===== src/rtl/mem_arbiter.sv =====
// Two-port memory arbiter: instruction fetch and data load/store share one
// synchronous single-port memory, one access per four-cycle IDLE/ISSUE/RESP/ACK pass.
module mem_arbiter #(
   parameter int ADDR_W = 16,
   parameter int DATA_W = 16
) (
   input  logic              clock,
   input  logic              reset,
   // Handshake: a requester raises req with stable operands and holds both
   // until it sees its one-cycle ack; req still high in the IDLE cycle after
   // the ack is taken as a fresh request.
   input  logic              f_req,
   input  logic [ADDR_W-1:0] f_addr,
   output logic              f_ack,
   output logic [DATA_W-1:0] f_rdata,
   input  logic              d_req,
   input  logic              d_we,
   input  logic [ADDR_W-1:0] d_addr,
   input  logic [DATA_W-1:0] d_wdata,
   output logic              d_ack,
   output logic [DATA_W-1:0] d_rdata,
   output logic              mem_enable,
   output logic              mem_writeEnable,
   output logic [ADDR_W-1:0] mem_address,
   output logic [DATA_W-1:0] mem_writeData,
   input  logic [DATA_W-1:0] mem_readData,
   output logic [1:0]        dbg_state
);

   typedef enum logic [1:0] {
      IDLE  = 2'd0,
      ISSUE = 2'd1,
      RESP  = 2'd2,
      ACK   = 2'd3
   } state_t;

   state_t state;
   logic   grant_data;
   logic   grant_we;
   logic   last_grant_data;
   logic   pick_data;

   // Data wins when it is alone, or on a tie when fetch had the last grant.
   always_comb begin
      pick_data = d_req && (!f_req || !last_grant_data);
   end

   assign dbg_state = state;

   always_ff @(posedge clock) begin
      if (reset) begin
         state           <= IDLE;
         grant_data      <= 1'b0;
         grant_we        <= 1'b0;
         last_grant_data <= 1'b0;
         mem_enable      <= 1'b0;
         mem_writeEnable <= 1'b0;
         mem_address     <= '0;
         mem_writeData   <= '0;
         f_ack           <= 1'b0;
         d_ack           <= 1'b0;
         f_rdata         <= '0;
         d_rdata         <= '0;
      end else begin
         case (state)
            IDLE: begin
               if (f_req || d_req) begin
                  state           <= ISSUE;
                  grant_data      <= pick_data;
                  grant_we        <= pick_data && d_we;
                  last_grant_data <= pick_data;
                  mem_enable      <= 1'b1;
                  mem_writeEnable <= pick_data && d_we;
                  mem_address     <= pick_data ? d_addr : f_addr;
                  if (pick_data) begin
                     mem_writeData <= d_wdata;
                  end
               end
            end
            ISSUE: begin
               state           <= RESP;
               mem_enable      <= 1'b0;
               mem_writeEnable <= 1'b0;
            end
            RESP: begin
               // Memory read data is valid now, one cycle after the enabled cycle.
               state <= ACK;
               if (grant_data) begin
                  d_ack <= 1'b1;
                  if (!grant_we) begin
                     d_rdata <= mem_readData;
                  end
               end else begin
                  f_ack   <= 1'b1;
                  f_rdata <= mem_readData;
               end
            end
            ACK: begin
               state <= IDLE;
               f_ack <= 1'b0;
               d_ack <= 1'b0;
            end
            default: begin
               state <= IDLE;
            end
         endcase
      end
   end

endmodule


===== config.mk =====
export PLATFORM = asap7
export DESIGN_NAME = mem_arbiter
export DESIGN_NICKNAME = d
export VERILOG_FILES = /design/src/rtl/mem_arbiter.sv
export SDC_FILE = /design/constraint.sdc
export NUM_CORES = 1
export LEC_CHECK = 0
export BUFFER_PORTS_ARGS = -buffer_cell BUFx2_ASAP7_75t_R
export CORE_MARGIN = 1.2
export CORE_UTILIZATION = 50
export CORNER = TC
export CTS_CLUSTER_SIZE = 40
export DETAILED_ROUTE_END_ITERATION = 6
export PLACE_DENSITY = 0.89
export SYNTH_ARGS = -nofsm -noshare
export SYNTH_HDL_FRONTEND = slang
export SYNTH_SLANG_ARGS = --single-unit

===== constraint.sdc =====
# times in ps, capacitances in fF
create_clock -name clock -period 250 [get_ports clock]
set_input_delay 12.5 -clock clock [delete_from_list [all_inputs] [get_ports clock]]
set_output_delay 12.5 -clock clock [all_outputs]
set_load 2 [all_outputs]

===== asap7_excerpts/config.mk =====
# Some lines of asap7/config.mk
# A value set with ?= is a default, which the design's own settings replace.
export DONT_USE_CELLS          = *x1p*_ASAP7* *xp*_ASAP7*
export DONT_USE_CELLS          += SDF* ICG*
export IO_PLACER_H             ?= M4
export IO_PLACER_V             ?= M5
export MIN_ROUTING_LAYER       ?= M2
export MIN_CLK_ROUTING_LAYER   ?= M4
export MAX_ROUTING_LAYER       ?= M7

===== asap7_excerpts/tech.lef =====
# Some lines of asap7/lef/asap7_tech_1x_201209.lef
LAYER M2
  TYPE ROUTING ;
  DIRECTION HORIZONTAL ;
  WIDTH 0.018 ;
  PITCH 0.045 0.036 ;
END M2
LAYER M3
  TYPE ROUTING ;
  DIRECTION VERTICAL ;
  PITCH 0.036 ;
  WIDTH 0.018 ;
END M3
LAYER M4
  TYPE ROUTING ;
  DIRECTION HORIZONTAL ;
  PITCH 0.048 ;
  WIDTH 0.024 ;
END M4
LAYER M5
  TYPE ROUTING ;
  DIRECTION VERTICAL ;
  PITCH 0.048 ;
  WIDTH 0.024 ;
END M5
LAYER M6
  TYPE ROUTING ;
  DIRECTION HORIZONTAL ;
  PITCH 0.064 ;
  WIDTH 0.032 ;
END M6
LAYER M7
  TYPE ROUTING ;
  DIRECTION VERTICAL ;
  PITCH 0.064 ;
  WIDTH 0.032 ;
  TYPE ROUTING ;
  DIRECTION VERTICAL ;
END M7
# Some lines of asap7/lef/asap7sc7p5t_28_R_1x_220121a.lef
SITE asap7sc7p5t
  CLASS CORE ;
  SIZE 0.054 BY 0.270 ;
END asap7sc7p5t

===== asap7_excerpts/setRC.tcl =====
# Some lines of asap7/setRC.tcl
# Resistance in kohm and capacitance in fF, per um of wire. Final timing uses extracted values instead.
set_layer_rc -layer M2 -resistance 4.62311E-02 -capacitance 1.84542E-01
set_layer_rc -layer M3 -resistance 3.63251E-02 -capacitance 1.53955E-01
set_layer_rc -layer M4 -resistance 2.03083E-02 -capacitance 1.89434E-01
set_layer_rc -layer M5 -resistance 1.93005E-02 -capacitance 1.71593E-01
set_layer_rc -layer M6 -resistance 1.18619E-02 -capacitance 1.76146E-01
set_layer_rc -layer M7 -resistance 1.25311E-02 -capacitance 1.47030E-01
set_wire_rc -signal -resistance 3.23151E-02 -capacitance 1.73323E-01
set_wire_rc -clock -resistance 5.13971E-02 -capacitance 1.44549E-01

===== asap7_excerpts/cells.lib =====
/* Parts of the Liberty data used for synthesis and timing (excerpt, values as in the source). It
   holds, for a selection of cell families, the type with the most instances after synthesis (run
   1). Some cells of the worst setup path after layout (run 1) are included. Some of that path's
   arcs have their delay table, with only the index points near the path's slews and loads. Where
   several tables fit an arc's edges, the slowest sets its delay; tables that set no delay on this
   path are left out. The other tables are samples, cut to their first index points. All files have
   the units and conditions of the first. Other cells, attributes and tables are omitted. */
/* asap7/lib/NLDM/asap7sc7p5t_AO_RVT_TT_nldm_211120.lib.gz */
library (asap7sc7p5t_AO_RVT_TT_nldm_211120) {
  delay_model : table_lookup;
  capacitive_load_unit (1,ff);
  leakage_power_unit : "1pW";
  time_unit : "1ps";
  voltage_unit : "1V";
  nom_temperature : 25;
  nom_voltage : 0.7;
  operating_conditions (PVT_0P7V_25C) {
    process : 1;
    temperature : 25;
    voltage : 0.7;
  }
  lu_table_template (delay_template_7x7_x1) {
    variable_1 : input_net_transition;
    variable_2 : total_output_net_capacitance;
  }
  cell (AO21x1_ASAP7_75t_R) {
    area : 0.08748;
    pin (Y) {
      direction : output;
      function : "(A1 * A2) + (B)";
      timing () {
        related_pin : "B";
        timing_sense : positive_unate;
        timing_type : combinational;
        when : "(!A1 * A2)";
        cell_rise (delay_template_7x7_x1) {
          index_1 ("40, 80, 160");
          index_2 ("0.72, 1.44");
          values ( \
            "22.6296, 25.7789", \
            "28.2606, 31.4882", \
            "35.554, 38.9825" \
          );
        }
      }
    }
    pin (A1) {
      direction : input;
      capacitance : 0.556025;
      rise_capacitance : 0.556025;
      fall_capacitance : 0.547479;
    }
    pin (A2) {
      direction : input;
      capacitance : 0.57002;
      rise_capacitance : 0.57002;
      fall_capacitance : 0.56961;
    }
    pin (B) {
      direction : input;
      capacitance : 0.570737;
      rise_capacitance : 0.56451;
      fall_capacitance : 0.570737;
    }
  }
}
/* asap7/lib/NLDM/asap7sc7p5t_INVBUF_RVT_TT_nldm_220122.lib.gz */
library (asap7sc7p5t_INVBUF_RVT_TT_nldm_211120) {
  lu_table_template (delay_template_7x7_x1) {
    variable_1 : input_net_transition;
    variable_2 : total_output_net_capacitance;
  }
  cell (BUFx2_ASAP7_75t_R) {
    area : 0.0729;
    pin (Y) {
      direction : output;
      function : "A";
      timing () {
        related_pin : "A";
        timing_sense : positive_unate;
        timing_type : combinational;
        cell_rise (delay_template_7x7_x1) {
          index_1 ("10, 20");
          index_2 ("1.44, 2.88");
          values ( \
            "18.9382, 22.2233", \
            "22.2077, 25.515" \
          );
        }
      }
    }
    pin (A) {
      direction : input;
      capacitance : 0.534279;
      rise_capacitance : 0.534279;
      fall_capacitance : 0.53423;
    }
  }
  cell (INVx1_ASAP7_75t_R) {
    area : 0.04374;
    leakage_power () {
      value : 51.1588;
    }
    pin (Y) {
      direction : output;
      function : "!A";
    }
    pin (A) {
      direction : input;
      capacitance : 0.619928;
      rise_capacitance : 0.619928;
      fall_capacitance : 0.619647;
    }
  }
}
/* asap7/lib/NLDM/asap7sc7p5t_OA_RVT_TT_nldm_211120.lib.gz */
library (asap7sc7p5t_OA_RVT_TT_nldm_211120) {
  lu_table_template (delay_template_7x7_x1) {
    variable_1 : input_net_transition;
    variable_2 : total_output_net_capacitance;
  }
  cell (OA211x2_ASAP7_75t_R) {
    area : 0.11664;
    leakage_power () {
      value : 158.446;
    }
    pin (Y) {
      direction : output;
      function : "(A1 * B * C) + (A2 * B * C)";
      timing () {
        related_pin : "A2";
        timing_sense : positive_unate;
        timing_type : combinational;
        cell_rise (delay_template_7x7_x1) {
          index_1 ("10, 20, 40");
          index_2 ("1.44, 2.88, 5.76");
          values ( \
            "26.9436, 31.0814, 37.9788", \
            "29.9906, 34.1595, 41.0495", \
            "35.6082, 39.7212, 46.6285" \
          );
        }
      }
    }
    pin (A1) {
      direction : input;
      capacitance : 0.488092;
      rise_capacitance : 0.483123;
      fall_capacitance : 0.488092;
    }
    pin (A2) {
      direction : input;
      capacitance : 0.516908;
      rise_capacitance : 0.516651;
      fall_capacitance : 0.516908;
    }
    pin (B) {
      direction : input;
      capacitance : 0.393812;
      rise_capacitance : 0.393812;
      fall_capacitance : 0.387549;
    }
    pin (C) {
      direction : input;
      capacitance : 0.404454;
      rise_capacitance : 0.404454;
      fall_capacitance : 0.395856;
    }
  }
}
/* asap7/lib/NLDM/asap7sc7p5t_SEQ_RVT_TT_nldm_220123.lib */
library (asap7sc7p5t_SEQ_RVT_TT_nldm_220123) {
  lu_table_template (delay_template_7x7) {
    variable_1 : input_net_transition;
    variable_2 : total_output_net_capacitance;
  }
  power_lut_template (passive_power_template_7x1) {
    variable_1 : input_transition_time;
  }
  cell (DFFHQNx1_ASAP7_75t_R) {
    area : 0.2916;
    leakage_power () {
      value : 229.737;
    }
    pin (QN) {
      direction : output;
      function : "IQN";
      timing () {
        related_pin : "CLK";
        timing_sense : non_unate;
        timing_type : rising_edge;
        cell_fall (delay_template_7x7) {
          index_1 ("20, 40");
          index_2 ("2.88, 5.76, 11.52");
          values ( \
            "63.9543, 76.3841, 97.0178", \
            "69.5821, 82.014, 102.663" \
          );
        }
      }
    }
    pin (CLK) {
      direction : input;
      capacitance : 0.474736;
      rise_capacitance : 0.474467;
      fall_capacitance : 0.474736;
      internal_power () {
        when : "(!D * !QN)";
        fall_power (passive_power_template_7x1) {
          index_1 ("5, 10, 20");
          values ( \
            "0.573837, 0.570405, 0.564506" \
          );
        }
      }
    }
    pin (D) {
      direction : input;
      capacitance : 0.558822;
      rise_capacitance : 0.558822;
      fall_capacitance : 0.555706;
    }
    ff (IQN,IQNN) {
      clocked_on : "CLK";
      next_state : "!D";
    }
  }
}
/* asap7/lib/NLDM/asap7sc7p5t_SIMPLE_RVT_TT_nldm_211120.lib.gz */
library (asap7sc7p5t_SIMPLE_RVT_TT_nldm_211120) {
  lu_table_template (delay_template_7x7_x1) {
    variable_1 : input_net_transition;
    variable_2 : total_output_net_capacitance;
  }
  cell (AND2x4_ASAP7_75t_R) {
    area : 0.1458;
    pin (Y) {
      direction : output;
      function : "(A * B)";
      timing () {
        related_pin : "A";
        timing_sense : positive_unate;
        timing_type : combinational;
        cell_fall (delay_template_7x7_x1) {
          index_1 ("40, 80");
          index_2 ("2.88, 5.76");
          values ( \
            "31.4456, 34.5488", \
            "40.9609, 44.3947" \
          );
        }
      }
    }
    pin (A) {
      direction : input;
      capacitance : 1.02282;
      rise_capacitance : 1.02282;
      fall_capacitance : 1.00014;
    }
    pin (B) {
      direction : input;
      capacitance : 0.986417;
      rise_capacitance : 0.98545;
      fall_capacitance : 0.986417;
    }
  }
  cell (NAND2x1_ASAP7_75t_R) {
    area : 0.08748;
    leakage_power () {
      value : 91.2355;
    }
    pin (Y) {
      direction : output;
      function : "(!A) + (!B)";
    }
    pin (A) {
      direction : input;
      capacitance : 0.990183;
      rise_capacitance : 0.990183;
      fall_capacitance : 0.953971;
    }
    pin (B) {
      direction : input;
      capacitance : 0.990331;
      rise_capacitance : 0.988843;
      fall_capacitance : 0.990331;
    }
  }
  cell (NAND2x2_ASAP7_75t_R) {
    area : 0.1458;
    pin (Y) {
      direction : output;
      function : "(!A) + (!B)";
      timing () {
        related_pin : "B";
        timing_sense : negative_unate;
        timing_type : combinational;
        cell_rise (delay_template_7x7_x1) {
          index_1 ("10, 20, 40");
          index_2 ("11.52, 23.04");
          values ( \
            "30.8196, 53.7091", \
            "34.3481, 57.3793", \
            "42.0118, 64.8345" \
          );
        }
      }
    }
    pin (A) {
      direction : input;
      capacitance : 1.92205;
      rise_capacitance : 1.92205;
      fall_capacitance : 1.84754;
    }
    pin (B) {
      direction : input;
      capacitance : 2.03952;
      rise_capacitance : 2.03814;
      fall_capacitance : 2.03952;
    }
  }
}

== Word-level counts from Yosys, hierarchy flattened ==
Index checks and enable logic that the tools add are counted.
Word-level totals
  flip-flop bits (word level): 72
  input bits: 69
  output and inout bits: 70
  word-level logic and storage cells: 46
Cells by class
  eq/ne operators: 6
  multiplexer cells: 11
  bitwise operators: 2
  reductions and logical operators: 16
Operator list (number)
  $mux W16: 1
  $reduce_and A2 Y1: 5
  $pmux W1 S2: 4
  $pmux W2 S4: 1
  $ne A2 B2 Y1 const B: 3
  $reduce_and A3 Y1: 2
  $eq A2 B2 Y1 const B: 2
  $mux W1: 4
  $reduce_bool A2 Y1: 2
  $eq A2 B1 Y1 const B: 1
  $logic_and A1 B1 Y1: 2
  $logic_not A1 Y1: 2
  $logic_not A2 Y1: 1
  $logic_or A1 B1 Y1: 2
  $mux W2: 1
  $not A1 Y1: 2

== Depth between registers and ports, before layout ==
Gate-level depths: netlist (run 1).
  word-level depth: 6
  mapped depth: 6
  gate-level depth less buffers: 4

== Least setup slack after synthesis (run 1) ==
Ideal clock, no wire load.
  path type: register to register
  start point: reg state[0], in the netlist dbg_state[0]
  end point: reg d_rdata[2]
  library setup time: 20.1 ps
  arrival: 214.3 ps
  data required time: 229.9 ps
  slack: 15.6 ps
  stages on the path, launching flop included: 6
  path buffers: 1
  clock period less this slack: 234.4 ps
  cell sequence: DFFHQNx1 INVx3 OR4x2 BUFx6f NAND2x1 OA211x2
Between the ends
  word-level cells in the longest chain between the ends: 2
Ends and longest elaborated chain
  start: declaration: RTL line 37  | state_t state;
  start signal: assignment: RTL line 52  | state <= IDLE;
  start signal: assignment: RTL line 68  | state <= ISSUE;
  start signal: assignment: RTL line 81  | state <= RESP;
  $eq A2 B2 Y1: RTL line 65  | case (state)
  $reduce_and A3 Y1 (no source line)
  end signal: assignment: RTL line 91  | d_rdata <= mem_readData;
  end: declaration: RTL line 21  | output logic [DATA_W-1:0] d_rdata,
Every way passes these cells.
A chain may end at the register's enable or synchronous reset.

== Worst setup path after layout (run 1) ==
  start point: reg state[1], in the netlist dbg_state[1]
  end point: reg mem_address[9]
Between the ends
  word-level cells in the longest chain between the ends: 2
Ends and longest elaborated chain
  $logic_not A2 Y1: RTL line 65
  $reduce_and A2 Y1 (no source line)
  end signal: assignment: RTL line 74  | mem_address <= pick_data ? d_addr : f_addr;
  end: declaration: RTL line 24  | output logic [ADDR_W-1:0] mem_address,
Every way passes these cells.

== Use of the excerpt's cells after synthesis (run 1) ==
Instances and area
  INVx1: number 74, area of all instances 3.237 um^2
  DFFHQNx1: number 72, area of all instances 20.995 um^2
  OA211x2: number 65, area of all instances 7.582 um^2
  NAND2x1: number 50, area of all instances 4.374 um^2
  AO21x1: number 35, area of all instances 3.062 um^2
  BUFx2: number 15, area of all instances 1.094 um^2
  AND2x4: number 1, area of all instances 0.146 um^2
  NAND2x2: number 1, area of all instances 0.146 um^2
  types not in the excerpt (15): number 44, area of all instances 4.476 um^2
  all cells: number 357, area of all instances 45.111 um^2

== Slew, load and delay along the final worst setup path (run 1) ==
With extracted wires. A load is pins plus wire; the timer also models wire resistance, so a delay can differ from the table's value at that load.
Launch
  path type: register to register
  clock arrival at the launching flip-flop: 62.5 ps
Arcs
  DFFHQNx1: timing arc CLK to QN, edge in and out rise to fall, wire delay to the input 0.0 ps, input transition 35.7 ps, load capacitance 6.85 fF, arc delay 84.5 ps
  AND2x4: timing arc A to Y, edge in and out fall to fall, wire delay to the input 0.4 ps, input transition 62.1 ps, load capacitance 4.20 fF, arc delay 38.1 ps
  NAND2x2: timing arc B to Y, edge in and out fall to rise, wire delay to the input 0.3 ps, input transition 13.9 ps, load capacitance 12.26 fF, arc delay 31.8 ps
  AO21x1: timing arc B to Y, edge in and out rise to rise, wire delay to the input 4.2 ps, input transition 67.2 ps, load capacitance 0.85 fF, arc delay 27.0 ps
  OA211x2: timing arc A2 to Y, edge in and out rise to rise, wire delay to the input 0.1 ps, input transition 12.2 ps, load capacitance 0.73 fF, arc delay 25.6 ps
  BUFx2: timing arc A to Y, edge in and out rise to rise, wire delay to the input 0.1 ps, input transition 12.3 ps, load capacitance 0.62 fF, arc delay 17.8 ps
End of the path
  arrival: 292.4 ps
  data required time: 301.0 ps
  slack: 8.6 ps

==> metrics.yaml, run 1 <==
routing:
  dr.first_iter.drc_count: 54
  vias: 3982
  wl_m2_um: 376
  drc: 0
  drt-total-wl_um: 1130
  drt_pre_antenna_iters: 4
  m4_length_um: 136
  via_per_inst: 5.94
  m3_length_um: 555
  post_drt_wl_per_cell_um: 1.69
  drtAntennaViolNets: 0
sta:
  tightest_slew_ps: 90.9
  drv_slew: 0
  final.setup.tns_ps: 0
  finalHoldViolations: 0
  fmax_mhz: 4140
  skew_ps: 4.94
  setup_violations: 0
  post-route-period-util_pct: 96.6
  slew_headroom_pct: 71.6
  worst_slack_ps: 8.60
  rsz0062_at_grt: "false"
  layout_min_cycle_time_ps: 241
placement:
  routabilityCongestion: 0.541
  place_inst: 553
  port-buffer-count: 138
  hpwl_um: 756
  preCtsSetupSlack_ps: 21.9
clock_tree:
  clkSlewWorstSetupHoldPaths_ps: 38
  tritoncts: "done"
  cts_root_buffer: "BUFx2"
  cts_buffer_depth: 2
  clk_latency_ps: 62
  cts_buffers: 9
  htree_num_levels: 3
  post_cts_resized: 0
  cts_sinks: 72
setup_path:
  reg2reg_to: "mem_address[9]"
  cp.required_ps: 301
  critical-path-top-delay-family: "flip-flops"
  r2r_slack_ps: 9
  cp_max_fo: 17
  reg2regPathDepth: 5
  crit_cells: 5
  cp.arrival_ps: 292
  crit_chain: "AND2x4 > NAND2x2 > AO21x1 > OA211x2 > BUFx2"
  timing.rr.start: "dbg_state[1]"
  cpMaxStageDelayCell: "DFFHQNx1"
  crit_start: "dbg_state[1]"
  start_kind: "flip-flop"
  critPathMaxStageDelay_ps: 84
  crit_type: "flip-flop to flip-flop"
  crit_buf_inv: 1
  endpoint_kind: "flip-flop"
  crit_end: "mem_address[9]"
logic_synthesis:
  syn-cell-area_um2: 45.1
  ys_seq_elements: 72
  synth_nets: 426
  ys_seq_area_share_pct: 46.5
  ys_warn_count: 1
  synthTopCellsByArea: "DFFHQNx1 (47%), OA211x2 (17%), NAND2x1 (9.7%)"
  synth_top_cell_area_share_pct: 46.5
  synthCells: 357
  synth_cell_types: 23
  synth_area_leader_cell: "DFFHQNx1"
  synth.avg_cell_area_um2: 0.126
cells_and_area:
  diodes: 0
  final_cell_mix: "BUFx2 (249), INVx1 (74), DFFHQNx1 (72), OA211x2 (65), NAND2x1 (50)"
  fill_cells: 430
  stdcell_count: 670
  layout-drive-gt1-share_pct: 60.3
  nNetsFinal: 667
  syn2layout_area_growth_pct: 45.1
  layout_commonest_cell: "BUFx2"
floorplanning:
  initial_core_util_pct: 52.0
  die_w_um: 11.9
  dieArea_um2: 142
  coreArea_um2: 86.8
  num_io_pins: 139
  row_count: 34
  die_y_um: 11.9
global_routing:
  grt_max_degree: 47
  gr-total-overflow: 0
  track_usage_pct: 9.87
  grt_pass1_vias: 4027
  grt_pass1_wl_um: 1790
min_path:
  worstHoldPathType: "input pin to flip-flop"
power_and_ir_drop:
  leakage_nw: 59.9
  p_per_area_nw_per_um2: 13200
  vdd_drop_max_v: 0.00364
flow_run:
  maxCapViolCount: 0
run_status:
  outcome: "complete, no violations"
[registers in the layout, indices dropped and copies added, names as in the netlist]
name / count
mem_writeData: 16
grant_we: 1
mem_enable: 1
f_rdata: 16
d_rdata: 16
f_ack: 1
mem_address: 16
last_grant_data: 1
dbg_state: 2
d_ack: 1
mem_writeEnable: 1
[timing repair]
| action | 4_1_cts | 5_1_grt |
|---|---|---|
| endpoints found under the hold margin | 70 | 0 |
| hold buffers | 101 | 0 |
| endpoints found under the setup margin | 0 | 10 |
| setup buffers | 0 | 1 |
[power by group]
part	switching, mW	total (mW)	internal, mW
sequential	0.0201	0.409	0.389
clock	0.123	0.188	0.0651
combinational	0.117	0.263	0.146
total	0.260	0.861	0.601
[synth_stat cells]
| library cell | number |
|---|---|
| BUFx2 | 15 |
| OA21x2 | 5 |
| INVx1 | 74 |
| AO211x2 | 1 |
| AO21x1 | 35 |
| OR2x2 | 1 |
| OR3x1 | 1 |
| AND3x1 | 1 |
| BUFx6f | 3 |
| BUFx3 | 4 |
| OA211x2 | 65 |
| BUFx4f | 1 |
| AND2x2 | 18 |
| AO221x1 | 1 |
| AOI21x1 | 2 |
| OR4x2 | 1 |
| NOR2x1 | 3 |
| INVx3 | 1 |
| NAND2x2 | 1 |
| XOR2x2 | 1 |
| NAND2x1 | 50 |
| AND2x4 | 1 |
| DFFHQNx1 | 72 |
[stage by stage]
step | area (um2) | hold WS, ps | power, mW | utilization [%]
floorplan | 45.1 | 7.21 | 0.581 | -
global placement | 56.7 | 31.1 | 0.648 | 65.4
detailed placement | 56.7 | 32.0 | 0.651 | 65.4
CTS | 65.3 | 5.32 | 0.859 | 75.3
global route | 65.4 | 1.43 | 0.886 | 75.4
finish | 65.4 | 7.61 | 0.861 | 75.4
[how the worst min path moves through the flow]
stage	startpoint	to	slack (ps)	cells past startpoint
2_1_floorplan	reset	last_grant_data	7	1
3_3_place_gp	reset	last_grant_data	31	2
3_5_place_dp	reset	last_grant_data	32	2
4_1_cts	d_wdata[14]	mem_writeData[14]	5	4
5_1_grt	d_wdata[0]	mem_writeData[0]	1	4
6_report	d_wdata[11]	mem_writeData[11]	8	4
[cells by family (layout without fill, tap and decap cells)]
group / Yosys count / count (layout) / synth area share, %
flops: 72 / 72 / 46.5
compound gates: 109 / 109 / 26.1
buf+inv: 98 / 343 / 11.8
xor+xnor: 1 / 1 / 0.356
simple gates: 77 / 77 / 15.3
[final cells by class]
cell class                 instances  area [um2]  share of cell area, %
clock buffer                      11       0.933                   1.43
clock inverter                     4       0.350                  0.535
inverter                          75        3.31                   5.06
multi-input combinational        187        18.8                   28.7
sequential                        72        21.0                   32.1
tap                               68        1.98                   3.03
timing repair buffer             253        19.1                   29.1
[routing by layer]
metal  up-vias  GRT usage (%)  share of wire, %
M3         266           20.7                49
M1        1638              -                 -
M2        2002           18.5                33
M5           0           4.04               5.6
M7           -              0                 0
M4          76           4.89                12
M6           0              0                 0
[worst reg2reg max path: cells and delay by family, from the launching register on]
kind                   cells  stage delay (ps)
buffers and inverters      1               18
flip-flops                 1               84
AO/OA/AOI/OAI              2               57
AND/OR/NAND/NOR            2               71
No activity file was read; power rests on OpenSTA's default activity.
==> run 2, diff against run 1 <==
- BUFFER_PORTS_ARGS: -buffer_cell BUFx2_ASAP7_75t_R -> -buffer_cell BUFx4_ASAP7_75t_R
==> run 2 against run 1 <==
Compared with the run above:
- clock skew rose by 1.0 ps
- maximum frequency rose by 1.9%
- critical endpoint is now dbg_state[1]
- routed wire length rose by 2.0%
- power rose by 18%
- final area rose by 7.7%
- cell count fell by 0.15%
- combinational power rose by 11%
- worst setup slack improved by 4.6 ps
- via count barely moved
- largest cell class is now non-clock buffers
- global-route usage rose by 0.14 points
- clock-buffer cell count rose by 3
- clock power rose by 66%
- highest routed layer unchanged
- largest power group unchanged
==> metrics.yaml, run 2 (synthesis results as in run 1) <==
power_and_ir_drop:
  power_mw: 1.01
  switching_power_mw: 0.269
  p_per_area_nw_per_um2: 14400
  combinationalPowerShare_pct: 28.9
  clock_power_share_pct: 30.8
  vdd_drop_max_v: 0.00625
  leakage_nw: 70.6
  p_int_mw: 0.745
  sw_frac_of_total_pct: 26.5
  power_frac_seq_pct: 40.3
clock_tree:
  cts_buffer_depth: 2
  cts_setup_buffers: 0
  cts_root_buffer: "BUFx2"
  clk_latency_ps: 64
  clkSlewWorstSetupHoldPaths_ps: 41
  cts_sinks: 72
  cts_buffers: 9
  tritoncts: "done"
  htree_num_levels: 3
cells_and_area:
  syn2layout_area_growth_pct: 56.3
  layout-drive-gt1-share_pct: 60.4
  stdcell_count: 669
  multiInputGateArea_um2: 18.8
  regArea_um2: 21.0
  nNetsFinal: 665
  final_cell_mix: "BUFx4 (138), BUFx2 (110), INVx1 (73), DFFHQNx1 (72), OA211x2 (65)"
  fill_cells: 373
  stdcell_area_um2: 70.5
  diodes: 0
  layout_commonest_cell: "BUFx4"
floorplanning:
  row_count: 34
  initial_core_util_pct: 52.0
  dieArea_um2: 142
  die_y_um: 11.9
  num_io_pins: 139
  die_w_um: 11.9
  coreArea_um2: 86.8
global_routing:
  gr-total-overflow: 0
  grt_pass1_wl_um: 1840
  track_usage_pct: 10.0
  grt_pass1_vias: 4056
  grt_max_degree: 47
placement:
  routabilityCongestion: 0.541
  place_inst: 553
  placed_cell_area_um2: 60.7
  hpwl_um: 777
  port-buffer-count: 138
  preCtsSetupSlack_ps: 23.2
routing:
  post_drt_wl_per_cell_um: 1.73
  drt-total-wl_um: 1160
  m3_length_um: 552
  dr.first_iter.drc_count: 127
  drtAntennaViolNets: 0
  wl_m2_um: 395
  drc: 0
  drt_pre_antenna_iters: 3
  m4_length_um: 136
  via_per_inst: 5.95
  vias: 3980
flow_run:
  maxCapViolCount: 0
setup_path:
  endpoint_kind: "output pin"
  start_kind: "flip-flop"
  crit_type: "flip-flop to output pin"
  cp.arrival_ps: 224
  cp_max_fo: 8
  cp.required_ps: 238
  r2r_slack_ps: 14
sta:
  drv_slew: 0
  worst_slack_ps: 13.2
  finalHoldViolations: 0
  slew_headroom_pct: 72.5
  tightest_slew_ps: 87.9
  fmax_mhz: 4220
  setup_violations: 0
  final.setup.tns_ps: 0
  post-route-period-util_pct: 94.7
  rsz0062_at_grt: "false"
  layout_min_cycle_time_ps: 237
  skew_ps: 5.96
run_status:
  outcome: "complete, no violations"
min_path:
  worstHoldPathType: "input pin to flip-flop"
-- run 2: changes by cell type in the layout (fill, tap and decap cells not counted), sizes merged --
| cell | delta |
|---|---|
| BUF | +1 |
| INV | -2 |
-- run 2: timing repair --
item	in CTS	in global routing
endpoints found under the setup margin	0	4
endpoints found under the hold margin	70	1
hold buffers	99	1
gates resized for setup	0	1
-- run 2: power groups by stage --
stage                     clock network (mW)  logic (mW)  registers [mW]
after global routing                   0.322       0.306           0.411
final                                  0.312       0.293           0.409
after floorplan                            0       0.159           0.422
after CTS                              0.313       0.290           0.409
after global placement                     0       0.255           0.424
after detailed placement                   0       0.258           0.424
-- run 2: area by class of cell --
type	count	area share, %
repair buffers	251	32.5
clock buffers	14	3.19
multi-input cells	187	26.7
clock inverters	2	0.310
well taps	68	2.81
inverters	75	4.72
flip-flops and latches	72	29.8
-- run 2: final timing paths --
path                         from         endpoint  cells after the start
setup / recovery     dbg_state[1]     dbg_state[1]                      3
hold / removal               d_we  mem_writeEnable                      4
setup reg to reg  last_grant_data   mem_address[7]                      6
hold reg to reg             f_ack            f_ack                      2
-- run 2: through the flow --
stage               hold slack, ps  util (%)
floorplan                     7.21         -
global placement              34.4      70.0
detailed placement            34.7      70.0
CTS                          0.211      81.2
global route                  1.24      81.3
finish                        4.62      81.3
-- run 2: layer usage --
layer  GRT usage (%)  part of all wire [%]  vias up
M7                 0                     0        -
M1                 -                     -     1635
M2              19.2                    34     1999
M5              4.16                   6.1        0
M4              4.60                    12       75
M3              20.9                    48      271
M6                 0                     0        0
-- run 2: worst max-delay path, cell delays in order, from the launching register on --
cell,delay (ps)
DFFHQNx1,83
BUFx3,33
INVx1,14
BUFx4,29
==> run 3, diff against run 2 <==
- CAP_MARGIN: not set -> 20
- SETUP_SLACK_MARGIN: not set -> 15.0
==> run 3 against run 2 <==
Compared with the run above:
- sequential power about the same
- final area increased by 0.48%
- sequential share of layout area decreased by 0.12 points
- power hardly changed
- first-iteration DRC count shrank 22%
- largest cell class unchanged
- utilization up 0.39 points
- non-clock buffer count rose by 1
- clock skew decreased by 0.27 ps
- via count up 0.65%
- combinational power is essentially flat
==> metrics.yaml, run 3 (synthesis results as in run 1) <==
routing:
  post_drt_wl_per_cell_um: 1.74
  highest_layer: "M5"
  dr.first_iter.drc_count: 99
  m4_length_um: 139
  drt_pre_antenna_iters: 4
  drtAntennaViolNets: 0
  vias: 4006
  via_per_inst: 5.98
  m3_length_um: 564
  drc: 0
  wl_m2_um: 392
  drt-total-wl_um: 1170
clock_tree:
  cts_buffer_depth: 2
  clk_latency_ps: 64
  tritoncts: "done"
  cts_root_buffer: "BUFx2"
  htree_num_levels: 3
  cts_sinks: 72
  clkSlewWorstSetupHoldPaths_ps: 40
  cts_buffers: 9
setup_path:
  start_kind: "flip-flop"
  crit_buf_inv: 3
  endpoint_kind: "output pin"
  crit_chain: "BUFx6f > INVx1 > BUFx4"
  critPathMaxStageDelay_ps: 85
  cp_max_fo: 8
  cpMaxStageDelayCell: "DFFHQNx2"
  critical-path-top-delay-family: "flip-flops"
  reg2regPathDepth: 4
  cp.arrival_ps: 220
  cp.required_ps: 238
  crit_cells: 3
  crit_type: "flip-flop to output pin"
  r2r_slack_ps: 21
sta:
  fmax_mhz: 4310
  setup_violations: 0
  post-route-period-util_pct: 92.9
  layout_min_cycle_time_ps: 232
  rsz0062_at_grt: "true"
  drv_slew: 0
  skew_ps: 5.69
  slew_headroom_pct: 71.8
  worst_slack_ps: 17.8
  tightest_slew_ps: 90.1
  final.setup.tns_ps: 0
  finalHoldViolations: 0
power_and_ir_drop:
  switching_power_mw: 0.269
  p_int_mw: 0.745
  p_per_area_nw_per_um2: 14300
  clock_power_share_pct: 30.9
  vdd_drop_max_v: 0.00591
  leakage_nw: 71.2
  power_frac_seq_pct: 40.4
  sw_frac_of_total_pct: 26.6
  combinationalPowerShare_pct: 28.8
global_routing:
  track_usage_pct: 10.1
  grt_pass1_wl_um: 1850
  gr-total-overflow: 0
  grt_pass1_vias: 4029
  grt_max_degree: 47
min_path:
  holdPathStages: 4
  worstHoldPathType: "input pin to flip-flop"
flow_run:
  maxCapViolCount: 0
placement:
  preCtsSetupSlack_ps: 23.2
  hpwl_um: 777
  routabilityCongestion: 0.541
  port-buffer-count: 138
cells_and_area:
  layout-drive-gt1-share_pct: 60.6
  final_cell_mix: "BUFx4 (138), BUFx2 (110), INVx1 (73), DFFHQNx1 (71), OA211x2 (65)"
  nNetsFinal: 666
  fill_cells: 364
  post-route-util_pct: 81.6
  layout_commonest_cell: "BUFx4"
  diodes: 0
  syn2layout_area_growth_pct: 57.0
floorplanning:
  die_w_um: 11.9
  initial_core_util_pct: 52.0
  dieArea_um2: 142
  num_io_pins: 139
  die_y_um: 11.9
  row_count: 34
  coreArea_um2: 86.8
run_status:
  outcome: "complete, no violations"
run 3: layer usage:
layer / up-vias / global-route usage [%]
M1: 1637 / -
M2: 2013 / 19.0
M3: 277 / 21.2
M4: 79 / 4.89
M5: 0 / 4.19
M6: 0 / 0
M7: - / 0
run 3: area by class of cell:
cell class | count | area [um2] | share of cell area, %
repair buffers | 252 | 23.2 | 32.8
flip-flops and latches | 72 | 21.0 | 29.7
multi-input cells | 187 | 18.8 | 26.6
inverters | 75 | 3.32 | 4.69
clock buffers | 14 | 2.25 | 3.17
well taps | 68 | 1.98 | 2.80
clock inverters | 2 | 0.219 | 0.309
run 3: path summary, 6_finish.rpt:
path,start,end
worst max-delay path,dbg_state[1],dbg_state[1]
worst min-delay path,d_we,mem_writeEnable
worst max register to register,dbg_state[1],d_rdata[10]
worst min register to register,f_ack,f_ack
run 3: power by group through the flow:
stage	Combinational, mW	Clock, mW	Sequential (mW)
after floorplan	0.159	0	0.422
after global placement	0.255	0	0.424
after detailed placement	0.258	0	0.424
after CTS	0.286	0.313	0.409
after global routing	0.304	0.323	0.411
final	0.292	0.313	0.409
run 3: timing repair:
action,4_1_cts,5_1_grt
setup buffers,0,1
hold buffers,99,1
gates resized for setup,1,4
gates cloned,0,0
setup endpoints to repair,1,8
pin swaps,0,1
endpoints found under the hold margin,70,1
run 3: tightest hold or removal path, stage by stage:
cell	delay (ps)
BUFx2	15
BUFx4	24
AND3x1	16
OA21x2	23
run 3: through the flow:
stage | hold WS (ps) | instances | area [um2] | total power, mW
3_3_place_gp | 34.4 | 553 | 60.7 | 0.679
6_report | 5.56 | 670 | 70.8 | 1.01
5_1_grt | 1.55 | 670 | 70.8 | 1.04
4_1_cts | 0.211 | 668 | 70.4 | 1.01
3_5_place_dp | 34.7 | 553 | 60.7 | 0.682
2_1_floorplan | 7.21 | 357 | 45.1 | 0.581
